===== config.mk =====
export PLATFORM = asap7
export DESIGN_NAME = cfa_write_arbiter
export DESIGN_NICKNAME = d
export VERILOG_FILES = /design/src/rtl/cfa_write_arbiter_pkg.sv /design/src/rtl/cfa_wr_fifo.sv /design/src/rtl/cfa_write_arbiter.sv
export SDC_FILE = /design/constraint.sdc
export NUM_CORES = 1
export LEC_CHECK = 0
export BUFFER_PORTS_ARGS = -buffer_cell BUFx2_ASAP7_75t_R
export CORE_MARGIN = 2.5
export CORE_UTILIZATION = 47
export CORNER = BC
export DETAILED_ROUTE_END_ITERATION = 16
export PLACE_DENSITY = 0.75
export SETUP_SLACK_MARGIN = 40.0
export SYNTH_ARGS = -nofsm -noshare
export SYNTH_HDL_FRONTEND = slang
export SYNTH_SLANG_ARGS = --single-unit

===== constraint.sdc =====
# times in ps, capacitances in fF
create_clock -name clk -period 280 [get_ports clk]
set_clock_uncertainty 5 [all_clocks]
set_input_delay 28 -clock clk [delete_from_list [all_inputs] [get_ports clk]]
set_output_delay 28 -clock clk [all_outputs]
set_load 0.5 [all_outputs]

===== src/rtl/cfa_write_arbiter_pkg.sv =====
// Shared definitions for the CFA frame-memory write path.
//   - chan_sel_e  : memory channel-select codes (green/red/blue), also used by the CFA top
//   - WE_BIT_*    : bit position of each channel inside the 3-bit write mask
//   - first_channel() : fixed G->R->B priority pick from a write mask
package cfa_write_arbiter_pkg;

  typedef enum logic [1:0] {
    SEL_IDLE  = 2'b00,
    SEL_GREEN = 2'b01,
    SEL_RED   = 2'b10,
    SEL_BLUE  = 2'b11
  } chan_sel_e;

  localparam int WE_BIT_GREEN = 0;
  localparam int WE_BIT_RED   = 1;
  localparam int WE_BIT_BLUE  = 2;
  localparam int NUM_CHANNELS = 3;

  // Lowest set channel wins; an empty mask yields SEL_IDLE.
  function automatic chan_sel_e first_channel(input logic [NUM_CHANNELS-1:0] mask);
    chan_sel_e sel;
    sel = SEL_IDLE;
    if (mask[WE_BIT_GREEN])     sel = SEL_GREEN;
    else if (mask[WE_BIT_RED])  sel = SEL_RED;
    else if (mask[WE_BIT_BLUE]) sel = SEL_BLUE;
    return sel;
  endfunction

endpackage


===== src/rtl/cfa_wr_fifo.sv =====
// Small synchronous FIFO holding pixel write entries.
//   clk, rst      : clock, synchronous active-high reset
//   i_push/i_din  : write request and data (ignored while full)
//   i_pop         : release head entry (ignored while empty)
//   o_dout        : head entry, visible in the same cycle it is written behind
//   o_full/o_empty/o_count : occupancy, all from registered state
module cfa_wr_fifo #(
  parameter int WIDTH = 8,
  parameter int DEPTH = 4,
  parameter int PTR_W = 2
) (
  input  logic             clk,
  input  logic             rst,
  input  logic             i_push,
  input  logic [WIDTH-1:0] i_din,
  input  logic             i_pop,
  output logic [WIDTH-1:0] o_dout,
  output logic             o_full,
  output logic             o_empty,
  output logic [PTR_W:0]   o_count
);

  localparam logic [PTR_W:0] FULL_COUNT = DEPTH[PTR_W:0];

  logic [WIDTH-1:0] r_mem [DEPTH];
  logic [PTR_W-1:0] r_wr_ptr;
  logic [PTR_W-1:0] r_rd_ptr;
  logic [PTR_W:0]   r_count;

  logic w_push;
  logic w_pop;

  assign w_push = i_push & ~o_full;
  assign w_pop  = i_pop & ~o_empty;

  // Storage has no reset; validity is tracked by the pointers and count.
  always_ff @(posedge clk) begin
    if (w_push) r_mem[r_wr_ptr] <= i_din;
  end

  // Pointers wrap naturally since DEPTH is a power of two.
  always_ff @(posedge clk) begin
    if (rst) begin
      r_wr_ptr <= '0;
      r_rd_ptr <= '0;
      r_count  <= '0;
    end else begin
      if (w_push) r_wr_ptr <= r_wr_ptr + 1'b1;
      if (w_pop)  r_rd_ptr <= r_rd_ptr + 1'b1;
      case ({w_push, w_pop})
        2'b10:   r_count <= r_count + 1'b1;
        2'b01:   r_count <= r_count - 1'b1;
        default: r_count <= r_count;
      endcase
    end
  end

  // Head read is combinational so a fresh entry can issue on the very next edge.
  assign o_dout  = r_mem[r_rd_ptr];
  assign o_full  = (r_count == FULL_COUNT);
  assign o_empty = (r_count == '0);
  assign o_count = r_count;

endmodule


===== src/rtl/cfa_write_arbiter.sv =====
// Buffers per-pixel G/R/B writes from the CFA datapath and serialises them
// onto the single-port frame memory, one channel per granted cycle, G->R->B.
//   in_we/in_addr/in_green/in_red/in_blue : pixel write request (mask + data)
//   in_ready  : FIFO not full (request accepted this cycle)
//   mem_grant : memory port owned by this block this cycle
//   mem_we/mem_sel/mem_addr/mem_data : registered memory write port
//   drained   : nothing buffered and no write in flight
//   overflow/ovf_clr : sticky dropped-request flag and its clear
module cfa_write_arbiter
  import cfa_write_arbiter_pkg::*;
#(
  parameter int addressBitWidth = 17,
  parameter int dataBitWidth    = 12,
  parameter int fifoDepth       = 4,
  parameter int fifoPtrWidth    = 2
) (
  input  logic                       clk,
  input  logic                       rst,
  input  logic [2:0]                 in_we,
  input  logic [addressBitWidth-1:0] in_addr,
  input  logic [dataBitWidth-1:0]    in_green,
  input  logic [dataBitWidth-1:0]    in_red,
  input  logic [dataBitWidth-1:0]    in_blue,
  output logic                       in_ready,
  input  logic                       mem_grant,
  output logic                       mem_we,
  output logic [1:0]                 mem_sel,
  output logic [addressBitWidth-1:0] mem_addr,
  output logic [dataBitWidth-1:0]    mem_data,
  output logic                       drained,
  output logic                       overflow,
  input  logic                       ovf_clr
);

  // Entry layout, LSB first: write mask, green, red, blue, address.
  localparam int ENTRY_W = NUM_CHANNELS + 3 * dataBitWidth + addressBitWidth;
  localparam int OFS_G   = NUM_CHANNELS;
  localparam int OFS_R   = OFS_G + dataBitWidth;
  localparam int OFS_B   = OFS_R + dataBitWidth;
  localparam int OFS_A   = OFS_B + dataBitWidth;

  logic [ENTRY_W-1:0]         w_head;
  logic                       w_full;
  logic                       w_empty;
  logic [fifoPtrWidth:0]      w_count;
  logic                       w_push_req;
  logic                       w_drop;
  logic                       w_issue;
  logic                       w_pop;
  logic [NUM_CHANNELS-1:0]    w_work;
  logic [NUM_CHANNELS-1:0]    w_bit;
  logic [NUM_CHANNELS-1:0]    w_remaining;
  chan_sel_e                  w_sel;
  logic [dataBitWidth-1:0]    w_data;

  logic [NUM_CHANNELS-1:0]    r_done;
  logic                       r_mem_we;
  logic [1:0]                 r_mem_sel;
  logic [addressBitWidth-1:0] r_mem_addr;
  logic [dataBitWidth-1:0]    r_mem_data;
  logic                       r_overflow;

  assign w_push_req = |in_we;
  assign w_drop     = w_push_req & w_full;

  cfa_wr_fifo #(
    .WIDTH (ENTRY_W),
    .DEPTH (fifoDepth),
    .PTR_W (fifoPtrWidth)
  ) u_fifo (
    .clk     (clk),
    .rst     (rst),
    .i_push  (w_push_req),
    .i_din   ({in_addr, in_blue, in_red, in_green, in_we}),
    .i_pop   (w_pop),
    .o_dout  (w_head),
    .o_full  (w_full),
    .o_empty (w_empty),
    .o_count (w_count)
  );

  // Working mask = head mask minus channels already issued for this pixel.
  // Tracking the issued bits (cleared on pop) makes the next head's mask
  // take effect automatically on the edge after the pop.
  assign w_work  = w_head[NUM_CHANNELS-1:0] & ~r_done;
  assign w_issue = ~w_empty & mem_grant;

  always_comb begin
    w_sel  = first_channel(w_work);
    w_bit  = '0;
    w_data = '0;
    case (w_sel)
      SEL_GREEN: begin
        w_bit[WE_BIT_GREEN] = 1'b1;
        w_data              = w_head[OFS_G +: dataBitWidth];
      end
      SEL_RED: begin
        w_bit[WE_BIT_RED] = 1'b1;
        w_data            = w_head[OFS_R +: dataBitWidth];
      end
      SEL_BLUE: begin
        w_bit[WE_BIT_BLUE] = 1'b1;
        w_data             = w_head[OFS_B +: dataBitWidth];
      end
      default: begin
        w_bit  = '0;
        w_data = '0;
      end
    endcase
  end

  assign w_remaining = w_work & ~w_bit;
  assign w_pop       = w_issue & (w_remaining == '0);

  always_ff @(posedge clk) begin
    if (rst) begin
      r_done     <= '0;
      r_mem_we   <= 1'b0;
      r_mem_sel  <= '0;
      r_mem_addr <= '0;
      r_mem_data <= '0;
      r_overflow <= 1'b0;
    end else begin
      r_mem_we <= w_issue;
      if (w_issue) begin
        r_mem_sel  <= w_sel;
        r_mem_addr <= w_head[OFS_A +: addressBitWidth];
        r_mem_data <= w_data;
        r_done     <= w_pop ? '0 : (r_done | w_bit);
      end
      // A drop on the same edge as a clear keeps the flag set.
      if (w_drop)       r_overflow <= 1'b1;
      else if (ovf_clr) r_overflow <= 1'b0;
    end
  end

  assign in_ready = ~w_full;
  assign mem_we   = r_mem_we;
  assign mem_sel  = r_mem_sel;
  assign mem_addr = r_mem_addr;
  assign mem_data = r_mem_data;
  assign overflow = r_overflow;
  assign drained  = (w_count == '0) & ~r_mem_we;

endmodule

==> impl_metrics.ini, run 1 <==
[global_routing]
overflow = 0
grt_pass1_vias = 11630
grt_start_max_net_pins = 51
grt_pass1_wl_microns = 5965
grt_usage = 0.07641

[sta]
max_freq_ghz = 3.941
fin_ws_ps = 26.23
fin_crit_ps = 253.8
final_hold_viol_count = 0
tns_ps = 0
relSlewSlack = 0.6934
finalSetupViolations = 0
tightest_slew_ps = 98.12
slew_violations = 0
fin_crit_sh = 0.9063
rsz0062_at_grt = true

[critical_path]
cpPeakStageDelay_ps = 62
r2r_slack_ps = 26
crit_chain = BUFx6f, BUFx16f, AND2x4, AO21x1, OR2x2, OA21x2, OA211x2, AO221x1, INVx1
critPathLaunchType = register
cp.arrival_ps = 313
rr_worst_depth = 9
criticalPathCategory = reg -> reg
cpMaxStageDelayCell = DFFHQNx3
r2r_end = mem_data[2]$_SDFFE_PP0P_
cp-end-kind = register
path_max_fanout = 25
required_ps = 339

[worst_hold_path]
hold_depth = 4
worstHoldStart = rst
min_path_type = in -> reg

[clock_tree]
cts-root-buf = BUFx4
htree_levels = 1
clk_latency_ps = 77
numClockSinks = 269
cts_tree = built
cts_buffers = 31
cts.clk_slew.worst_paths_ps = 14
cts_max_path_buffers = 3

[synth]
post_synth_num_cell_types = 30
syn_area_sq_um = 173.3
ys_seq_area_frac = 0.4527
avgSynthCellArea_sq_um = 0.1272
synth_area_leaders = DFFHQNx1 (45%), AO21x1 (13%), NOR2x1 (11%), OA211x2 (7.8%), NAND2x1 (4.5%)
yosys_warnings = 1
ys_seq_elements = 269
synth_largest_area_cell = DFFHQNx1
synth_most_common_cell = DFFHQNx1
syn-num-nets = 1422
synth_common_cells = DFFHQNx1 (269), AO21x1 (252), NOR2x1 (227)
yosys.area.top_type_share = 0.4527
async_flop_share = 0
synthCells = 1362
ys.flop_type = DFFHQNx1

[final_layout]
stdcell_count = 1869
syn_to_final_growth_pct = 21.69
nets = 1767
drive_gt1_frac = 0.3933
n_antenna_cell = 0

[power_and_ir_drop]
power_density_nw_per_um2 = 39350
clock_power_share = 0.144
seq_power_share = 0.403
switching_power_uw = 2764
p_leak_uw = 0.1296
swShare = 0.3331
p_int_uw = 5534
peakVddDrop_v = 0.01182
combPwrFrac = 0.453

[detailed_routing]
m2Wirelength_microns = 1516
dr_wl_m3_microns = 1915
drtAntennaViolNets = 0
routedWlPerCell_microns = 2.075
wl_m4_microns = 345
drc = 0
avgViaCountPerCell = 6.793
drt_iter0_markers = 307
dr.pass1.iters = 4
vias = 12700
wl_microns = 3879

[floorplanning]
die-width_microns = 24.20
fp-row-count = 70
dieArea_sq_um = 585.7
design.core.area_sq_um = 361.3
die_h_microns = 24.20
ios = 95
start_util = 0.4796

[place]
dp.cells = 1533
dpl.hpwl_microns = 2501
pre_cts_slack_ps = 8.608
io_buffers = 94
routabilityCongestion = 0.5578

[status]
outcome = finished, final reports clean

[flow_run]
cap_violations = 0
## power groups by stage
stage | Clock [uW] | Sequential [uW] | Combinational, uW
5_1_grt | 1250 | 3380 | 3930
2_1_floorplan | 0 | 3320 | 3050
3_5_place_dp | 0 | 3380 | 3430
4_1_cts | 1200 | 3340 | 3680
3_3_place_gp | 0 | 3380 | 3410
6_report | 1190 | 3340 | 3760
## routing by layer
layer / global-route usage / up-vias / part of all wire
M1: - / 5180 / -
M2: 0.1722 / 6796 / 0.39
M3: 0.1625 / 627 / 0.49
M4: 0.01921 / 93 / 0.089
M5: 0.01367 / 0 / 0.026
M6: 0 / 0 / 0
M7: 0 / - / 0
## flip-flops by register name (all words and copies together) (netlist names), named ones only
name,cells
mem_addr,17
mem_data,12
mem_sel,2
mem_we,1
overflow,1
r_done,3
u_fifo.o_count,3
u_fifo.r_mem,224
u_fifo.r_rd_ptr,2
u_fifo.r_wr_ptr,2
## final cells by class
| class | count | area [sq um] |
|---|---|---|
| tap | 140 | 4.082 |
| timing repair buffer | 412 | 32.75 |
| inverter | 141 | 6.211 |
| clock buffer | 55 | 7.829 |
| fill | 1776 | 150.4 |
| multi-input combinational | 852 | 81.52 |
| sequential | 269 | 78.48 |
## cell families (layout without fill, tap and decap cells)
group | after synthesis | in the layout | synth area share
adders and majority gates | 1 | 1 | 0.0007573
and+or+nand+nor | 405 | 406 | 0.2055
buffers and inverters | 242 | 608 | 0.08195
DFF | 269 | 269 | 0.4527
AOI/OAI and AO/OA | 441 | 441 | 0.2554
xor gates and xnor gates | 4 | 4 | 0.003786
## worst max-delay path: cells and delay by family (launching register included)
kind / cells / cell delay, ps
flops: 1 / 62
compound gates: 4 / 71
simple gates: 2 / 41
buf+inv: 3 / 45
## cell usage in the layout (no fill, tap or decap), types with 2 or more instances in the layout
master / count
OR4x1: 2
BUFx12: 3
AOI21x1: 3
NOR2x1: 226
OR3x1: 21
AND3x4: 5
BUFx4: 3
OA211x2: 116
AO22x2: 2
AND2x2: 37
INVx1: 139
BUFx16f: 2
OAI21x1: 29
BUFx6f: 19
BUFx3: 30
BUFx4f: 11
OR2x2: 15
BUFx2: 368
NAND2x1: 88
BUFx8: 31
AO21x1: 252
OA21x2: 24
DFFHQNx1: 267
AND3x1: 4
AND2x4: 3
AO221x1: 12
AOI22x1: 2
XNOR2x2: 2
AND4x1: 2
## worst max path at each step
| stage | cells after the start | endpoint | slack, ps | from |
|---|---|---|---|---|
| after global routing | 8 | u_fifo.r_mem[0][30]$_DFFE_PP_ | 32 | u_fifo.o_count[0]$_SDFFE_PP0P_ |
| final | 9 | mem_data[2]$_SDFFE_PP0P_ | 26 | register |
| after detailed placement | 8 | u_fifo.o_count[0]$_SDFFE_PP0P_ | 9 | register |
| after CTS | 7 | u_fifo.r_rd_ptr[1]$_SDFFE_PP0P_ | 40 | register |
| after global placement | 8 | u_fifo.o_count[0]$_SDFFE_PP0P_ | 11 | register |
| after floorplan | 9 | mem_data[3]$_SDFFE_PP0P_ | 49 | register |
## repair_timing
action | in CTS | in global routing
pin swaps | 2 | 9
hold buffers | 260 | 1
setup buffers | 4 | 11
hold endpoints to repair | 241 | 2
cloned | 3 | 2
gates resized for setup | 11 | 8
setup endpoints to repair | 20 | 81
## through the flow
stage	hold slack, ps	total power, uW	area, sq um	util
2_1_floorplan	26.58	6372	173.3	-
3_5_place_dp	39.00	6818	181.2	0.5015
6_report	2.517	8298	210.9	0.5837
5_1_grt	0.1590	8554	210.9	0.5837
4_1_cts	0.07144	8219	209.2	0.5791
3_3_place_gp	39.28	6788	181.2	0.5015
(Power assumes the default switching activity.)
==> run 2, diff against run 1 <==
--- a/config.mk
+++ b/config.mk
@@ -7,10 +7,10 @@
 export LEC_CHECK = 0
 export BUFFER_PORTS_ARGS = -buffer_cell BUFx2_ASAP7_75t_R
 export CORE_MARGIN = 2.5
-export CORE_UTILIZATION = 47
+export CORE_UTILIZATION = 55
 export CORNER = BC
 export DETAILED_ROUTE_END_ITERATION = 16
-export PLACE_DENSITY = 0.75
+export PLACE_DENSITY = 0.84
 export SETUP_SLACK_MARGIN = 40.0
 export SYNTH_ARGS = -nofsm -noshare
 export SYNTH_HDL_FRONTEND = slang
==> run 2 against run 1 <==
Sequential cell count unchanged. Critical path depth is 2 lower. Clock power hardly changed. Routed wire length is 3.1% lower. Sequential share of layout area rose by 0.51 points. Core utilization rose by 9.8 points. Die area down 12%. Total power shrank 1.2%. Cell area shrank 1.3%. Sequential power is essentially flat. First-iteration DRC count rose by 21%. Combinational power shrank 2%. Critical path type unchanged. Largest cell class unchanged. Largest power group unchanged.
==> impl_metrics.ini, run 2 (same netlist as run 1, synthesis figures left out) <==
[final_layout]
regMostFlops = u_fifo.r_mem
utilization = 0.6820
drive_gt1_frac = 0.3856
layout_commonest_cell = BUFx2
n_antenna_cell = 0
syn_to_final_growth_pct = 20.09
final_cell_mix = BUFx2 (353), DFFHQNx1 (265), AO21x1 (252), NOR2x1 (227), INVx1 (139)
fillers = 1419
nets = 1747
largest_reg_flops = 224

[clock_tree]
cts_buffers = 31
cts-root-buf = BUFx4
cts_max_path_buffers = 3
htree_levels = 1
numClockSinks = 269
clk_latency_ps = 77
cts_tree = built
cts.clk_slew.worst_paths_ps = 14

[critical_path]
critPathLaunchType = register
r2r_slack_ps = 32
path_max_fanout = 31
rr_worst_depth = 7
cp-end-kind = register
cp.arrival_ps = 312
required_ps = 344
criticalPathCategory = reg -> reg

[detailed_routing]
drt_iter0_markers = 370
m2Wirelength_microns = 1378
dr.pass1.iters = 4
avgViaCountPerCell = 6.905
top_layer = M5
drtAntennaViolNets = 0
drc = 0
routedWlPerCell_microns = 2.046
vias = 12690
dr_wl_m3_microns = 1850
wl_m4_microns = 413
wl_microns = 3759

[sta]
final_hold_viol_count = 0
rsz0062_at_grt = true
slew_violations = 0
max_freq_ghz = 4.031
tns_ps = 0
relSlewSlack = 0.5508
tightest_slew_ps = 143.8
finalSetupViolations = 0
fin_crit_ps = 248.1
fin_crit_sh = 0.8859

[place]
io_buffers = 94
routabilityCongestion = 0.5664
dpl.hpwl_microns = 2402

[floorplanning]
fp-row-count = 64
ios = 95
start_util = 0.5679
design.core.area_sq_um = 305.1
die_h_microns = 22.75
die-width_microns = 22.75
dieArea_sq_um = 517.5

[power_and_ir_drop]
power_density_nw_per_um2 = 39410
peakVddDrop_v = 0.01016
p_leak_uw = 0.1264

[global_routing]
grt_start_max_net_pins = 55
overflow = 0
grt_pass1_vias = 11540
grt_usage = 0.08507
grt_pass1_wl_microns = 5839

[flow_run]
cap_violations = 0

[worst_hold_path]
hold_depth = 5
min_path_type = in -> reg

[status]
outcome = finished, final reports clean
run 2: cell count changes in the layout (fill, tap and decap cells not counted), sizes merged:
| cell | change |
|---|---|
| AND3 | +1 |
| BUF | -21 |
run 2: timing repair:
| item | CTS | global route |
|---|---|---|
| pin swaps | 0 | 1 |
| setup endpoints to repair | 15 | 70 |
| hold buffers | 242 | 6 |
| endpoints found under the hold margin | 243 | 16 |
| setup buffers | 1 | 5 |
| cloned | 1 | 1 |
| resized for setup | 3 | 7 |
run 2: final timing paths:
| path | startpoint | to |
|---|---|---|
| max | u_fifo.o_count[0]$_SDFFE_PP0P_ | u_fifo.r_mem[2][30]$_DFFE_PP_ |
| min | in_we[2] | u_fifo.r_mem[3][2]$_DFFE_PP_ |
| max reg2reg | u_fifo.o_count[0]$_SDFFE_PP0P_ | u_fifo.r_mem[2][30]$_DFFE_PP_ |
| min reg2reg | u_fifo.r_rd_ptr[1]$_SDFFE_PP0P_ | register |
run 2: through the flow:
stage | power, uW | instance area, sq um | setup slack, ps | hold slack (ps) | instances
after floorplan | 6372 | 173.3 | 49.41 | 26.58 | 1362
after global placement | 6772 | 181.2 | 23.70 | 38.80 | 1526
after detailed placement | 6813 | 181.2 | 21.53 | 39.00 | 1526
after CTS | 8134 | 206.9 | 41.08 | 0.06158 | 1825
after global routing | 8442 | 208.1 | 29.68 | 0.02324 | 1837
final | 8201 | 208.1 | 31.94 | 2.394 | 1837
run 2: metal layers:
layer / vias up / GRT usage
M1: 5142 / -
M2: 6675 / 0.1925
M3: 758 / 0.1784
M4: 110 / 0.02158
M5: 0 / 0.01750
M6: 0 / 0
M7: - / 0
run 2: critical path, cell delays in order (launching register included):
cell	delay, ps
DFFHQNx2	52
AND2x4	23
NAND2x1	16
AND2x4	24
AND3x4	41
BUFx6f	29
NOR2x1	10
AO21x1	16
run 2: cell type report:
cell class / count / area [sq um] / area share
Inverter: 141 / 6.197 / 0.02978
Tap cell: 128 / 3.732 / 0.01794
Multi-Input combinational cell: 853 / 81.33 / 0.3908
Clock buffer: 55 / 7.757 / 0.03727
Timing Repair Buffer: 391 / 30.57 / 0.1469
Sequential cell: 269 / 78.51 / 0.3773
run 2: power breakdown:
group          internal (uW)  total [uW]  switching, uW
combinational           2000        3670           1670
sequential              2800        3350            550
clock                    670        1180            514
total                   5470        8200           2740
==> run 3, diff against run 2 <==
--- a/config.mk
+++ b/config.mk
@@ -7,10 +7,10 @@
 export LEC_CHECK = 0
 export BUFFER_PORTS_ARGS = -buffer_cell BUFx2_ASAP7_75t_R
 export CORE_MARGIN = 2.5
-export CORE_UTILIZATION = 55
+export CORE_UTILIZATION = 30
 export CORNER = BC
 export DETAILED_ROUTE_END_ITERATION = 16
-export PLACE_DENSITY = 0.84
+export PLACE_DENSITY = 0.56
 export SETUP_SLACK_MARGIN = 40.0
 export SYNTH_ARGS = -nofsm -noshare
 export SYNTH_HDL_FRONTEND = slang
==> constraint.sdc (replaced) <==
# times in ps, capacitances in fF
create_clock -name clk -period 280 [get_ports clk]
set_clock_uncertainty 5 [all_clocks]
set_input_delay 28 -clock clk [delete_from_list [all_inputs] [get_ports clk]]
set_output_delay 28 -clock clk [all_outputs]
set_load 10 [all_outputs]
==> run 3 against run 2 <==
Worst hold slack better by 4.1 ps. Clock-buffer cell count down 30. Die area rose by 63%. Global-route usage shrank 2.8 points. Clock power about the same. Routed wire length up 9.4%. Non-clock buffer count decreased by 30. Maximum frequency is 1.9% higher. Critical path depth rose by 2. Combinational power up 9.5%. Final cell count decreased by 0.54%.
==> impl_metrics.ini, run 3 (same netlist as run 1, synthesis figures left out) <==
[critical_path]
required_ps = 330
cpMaxStageDelayCell = DFFHQNx3
path_max_fanout = 7
cp-end-kind = register
cp_common_cell = BUFx6f
rr_worst_depth = 9
r2r_end = u_fifo.r_rd_ptr[1]$_SDFFE_PP0P_
cp.arrival_ps = 293
crit_chain = BUFx6f, BUFx6f, NAND2x1, OA211x2, OA21x2, MAJx2, OR3x1, XNOR2x1, NOR2x1
cpPeakStageDelay_ps = 49
critPathLaunchType = register
criticalPathCategory = reg -> reg
r2r_slack_ps = 37

[detailed_routing]
m2Wirelength_microns = 1785
drt_iter0_markers = 326
routedWlPerCell_microns = 2.251
wl_microns = 4113
dr.pass1.iters = 4
avgViaCountPerCell = 6.701
drc = 0
wl_m4_microns = 330
dr_wl_m3_microns = 1883
vias = 12240
drtAntennaViolNets = 0

[final_layout]
largest_reg_flops = 224
nets = 1702
fin_area_sq_um = 207.0
n_antenna_cell = 0
final_cell_mix = BUFx2 (314), DFFHQNx1 (267), AO21x1 (252), NOR2x1 (226), INVx1 (140)
regMostFlops = u_fifo.r_mem
drive_gt1_frac = 0.3646
syn_to_final_growth_pct = 19.45
layout_commonest_cell = BUFx2

[floorplanning]
design.core.area_sq_um = 569.7
die-width_microns = 29.03
ios = 95
die_h_microns = 29.03
fp-row-count = 88
start_util = 0.3042
dieArea_sq_um = 842.9

[clock_tree]
cts.clk_slew.worst_paths_ps = 13
cts_tree = built
numClockSinks = 269
htree_levels = 1
cts_max_path_buffers = 3
cts-root-buf = BUFx8
clk_latency_ps = 65
cts_buffers = 16

[sta]
fin_crit_sh = 0.8691
tightest_slew_ps = 98.83
slew_violations = 0
max_freq_ghz = 4.109
rsz0062_at_grt = true
tns_ps = 0
relSlewSlack = 0.6911
finalSetupViolations = 0
fin_crit_ps = 243.4
final_hold_viol_count = 0

[worst_hold_path]
hold_depth = 3
min_path_type = in -> reg
worstHoldStart = rst

[status]
outcome = finished, final reports clean

[place]
dpl.hpwl_microns = 2707
placed_cell_area_sq_um = 182.4
io_buffers = 94
routabilityCongestion = 0.5663

[global_routing]
grt_pass1_vias = 11220
grt_usage = 0.05666
grt_start_max_net_pins = 77
overflow = 0
grt_pass1_wl_microns = 6170

[power_and_ir_drop]
power_density_nw_per_um2 = 41060
total_power_uw = 8499
peakVddDrop_v = 0.01037
p_leak_uw = 0.1266

[flow_run]
cap_violations = 0
run 3: cell types whose count changed in the layout (fill, tap and decap cells not counted), sizes merged:
cell     before  now
CKINVDC       0    1
INV         141  142
BUF         446  386
run 3: final cells by class:
cell class	instances	area (sq um)
inverters	141	6.182
repair buffers	361	28.80
multi-input cells	853	81.75
flip-flops and latches	269	78.48
fillers	2734	362.7
well taps	176	5.132
clock inverters	2	0.4811
clock buffers	25	6.167
run 3: worst max-delay path by stage:
stage / slack [ps] / depth (start not counted) / from / endpoint
after floorplan: 49 / 9 / register / mem_data[3]$_SDFFE_PP0P_
after global placement: 35 / 8 / register / mem_data[5]$_SDFFE_PP0P_
after detailed placement: 31 / 8 / register / mem_data[10]$_SDFFE_PP0P_
after CTS: 40 / 9 / register / u_fifo.r_rd_ptr[1]$_SDFFE_PP0P_
after global routing: 32 / 9 / register / u_fifo.r_rd_ptr[1]$_SDFFE_PP0P_
final: 37 / 9 / register / u_fifo.r_rd_ptr[1]$_SDFFE_PP0P_
run 3: critical path: cells and delay by family, from the launching register on:
kind / cells / cell delay [ps]
DFF: 1 / 49
adders and majority gates: 1 / 33
and+or+nand+nor: 3 / 45
AOI/OAI and AO/OA: 2 / 49
buffers and inverters: 2 / 28
xor gates and xnor gates: 1 / 19
run 3: timing repair:
action	in CTS	in global routing
setup endpoints to repair	14	57
gates cloned	0	4
setup buffers	5	3
hold buffers	212	4
pin swaps	1	9
endpoints found under the hold margin	240	5
gates resized for setup	1	29
run 3: metrics by stage:
step | utilization | hold slack, ps | setup slack (ps) | std cells
2_1_floorplan | - | 26.58 | 49.41 | 1362
3_3_place_gp | 0.3202 | 38.50 | 35.17 | 1572
3_5_place_dp | 0.3202 | 38.97 | 30.80 | 1572
4_1_cts | 0.3598 | 0.02048 | 40.26 | 1816
5_1_grt | 0.3634 | 2.884 | 32.23 | 1827
6_report | 0.3634 | 6.532 | 36.64 | 1827
run 3: report_power, final:
part / switching [uW] / total [uW] / internal [uW]
Clock: 532 / 1150 / 616
Combinational: 1970 / 4020 / 2060
Sequential: 531 / 3330 / 2790
Total: 3030 / 8500 / 5470
run 3: routing by layer:
layer	global-route usage	part of all wire
M3	0.1111	0.46
M7	0	0
M5	0.01029	0.027
M6	0	0
M2	0.1372	0.43
M4	0.01643	0.080
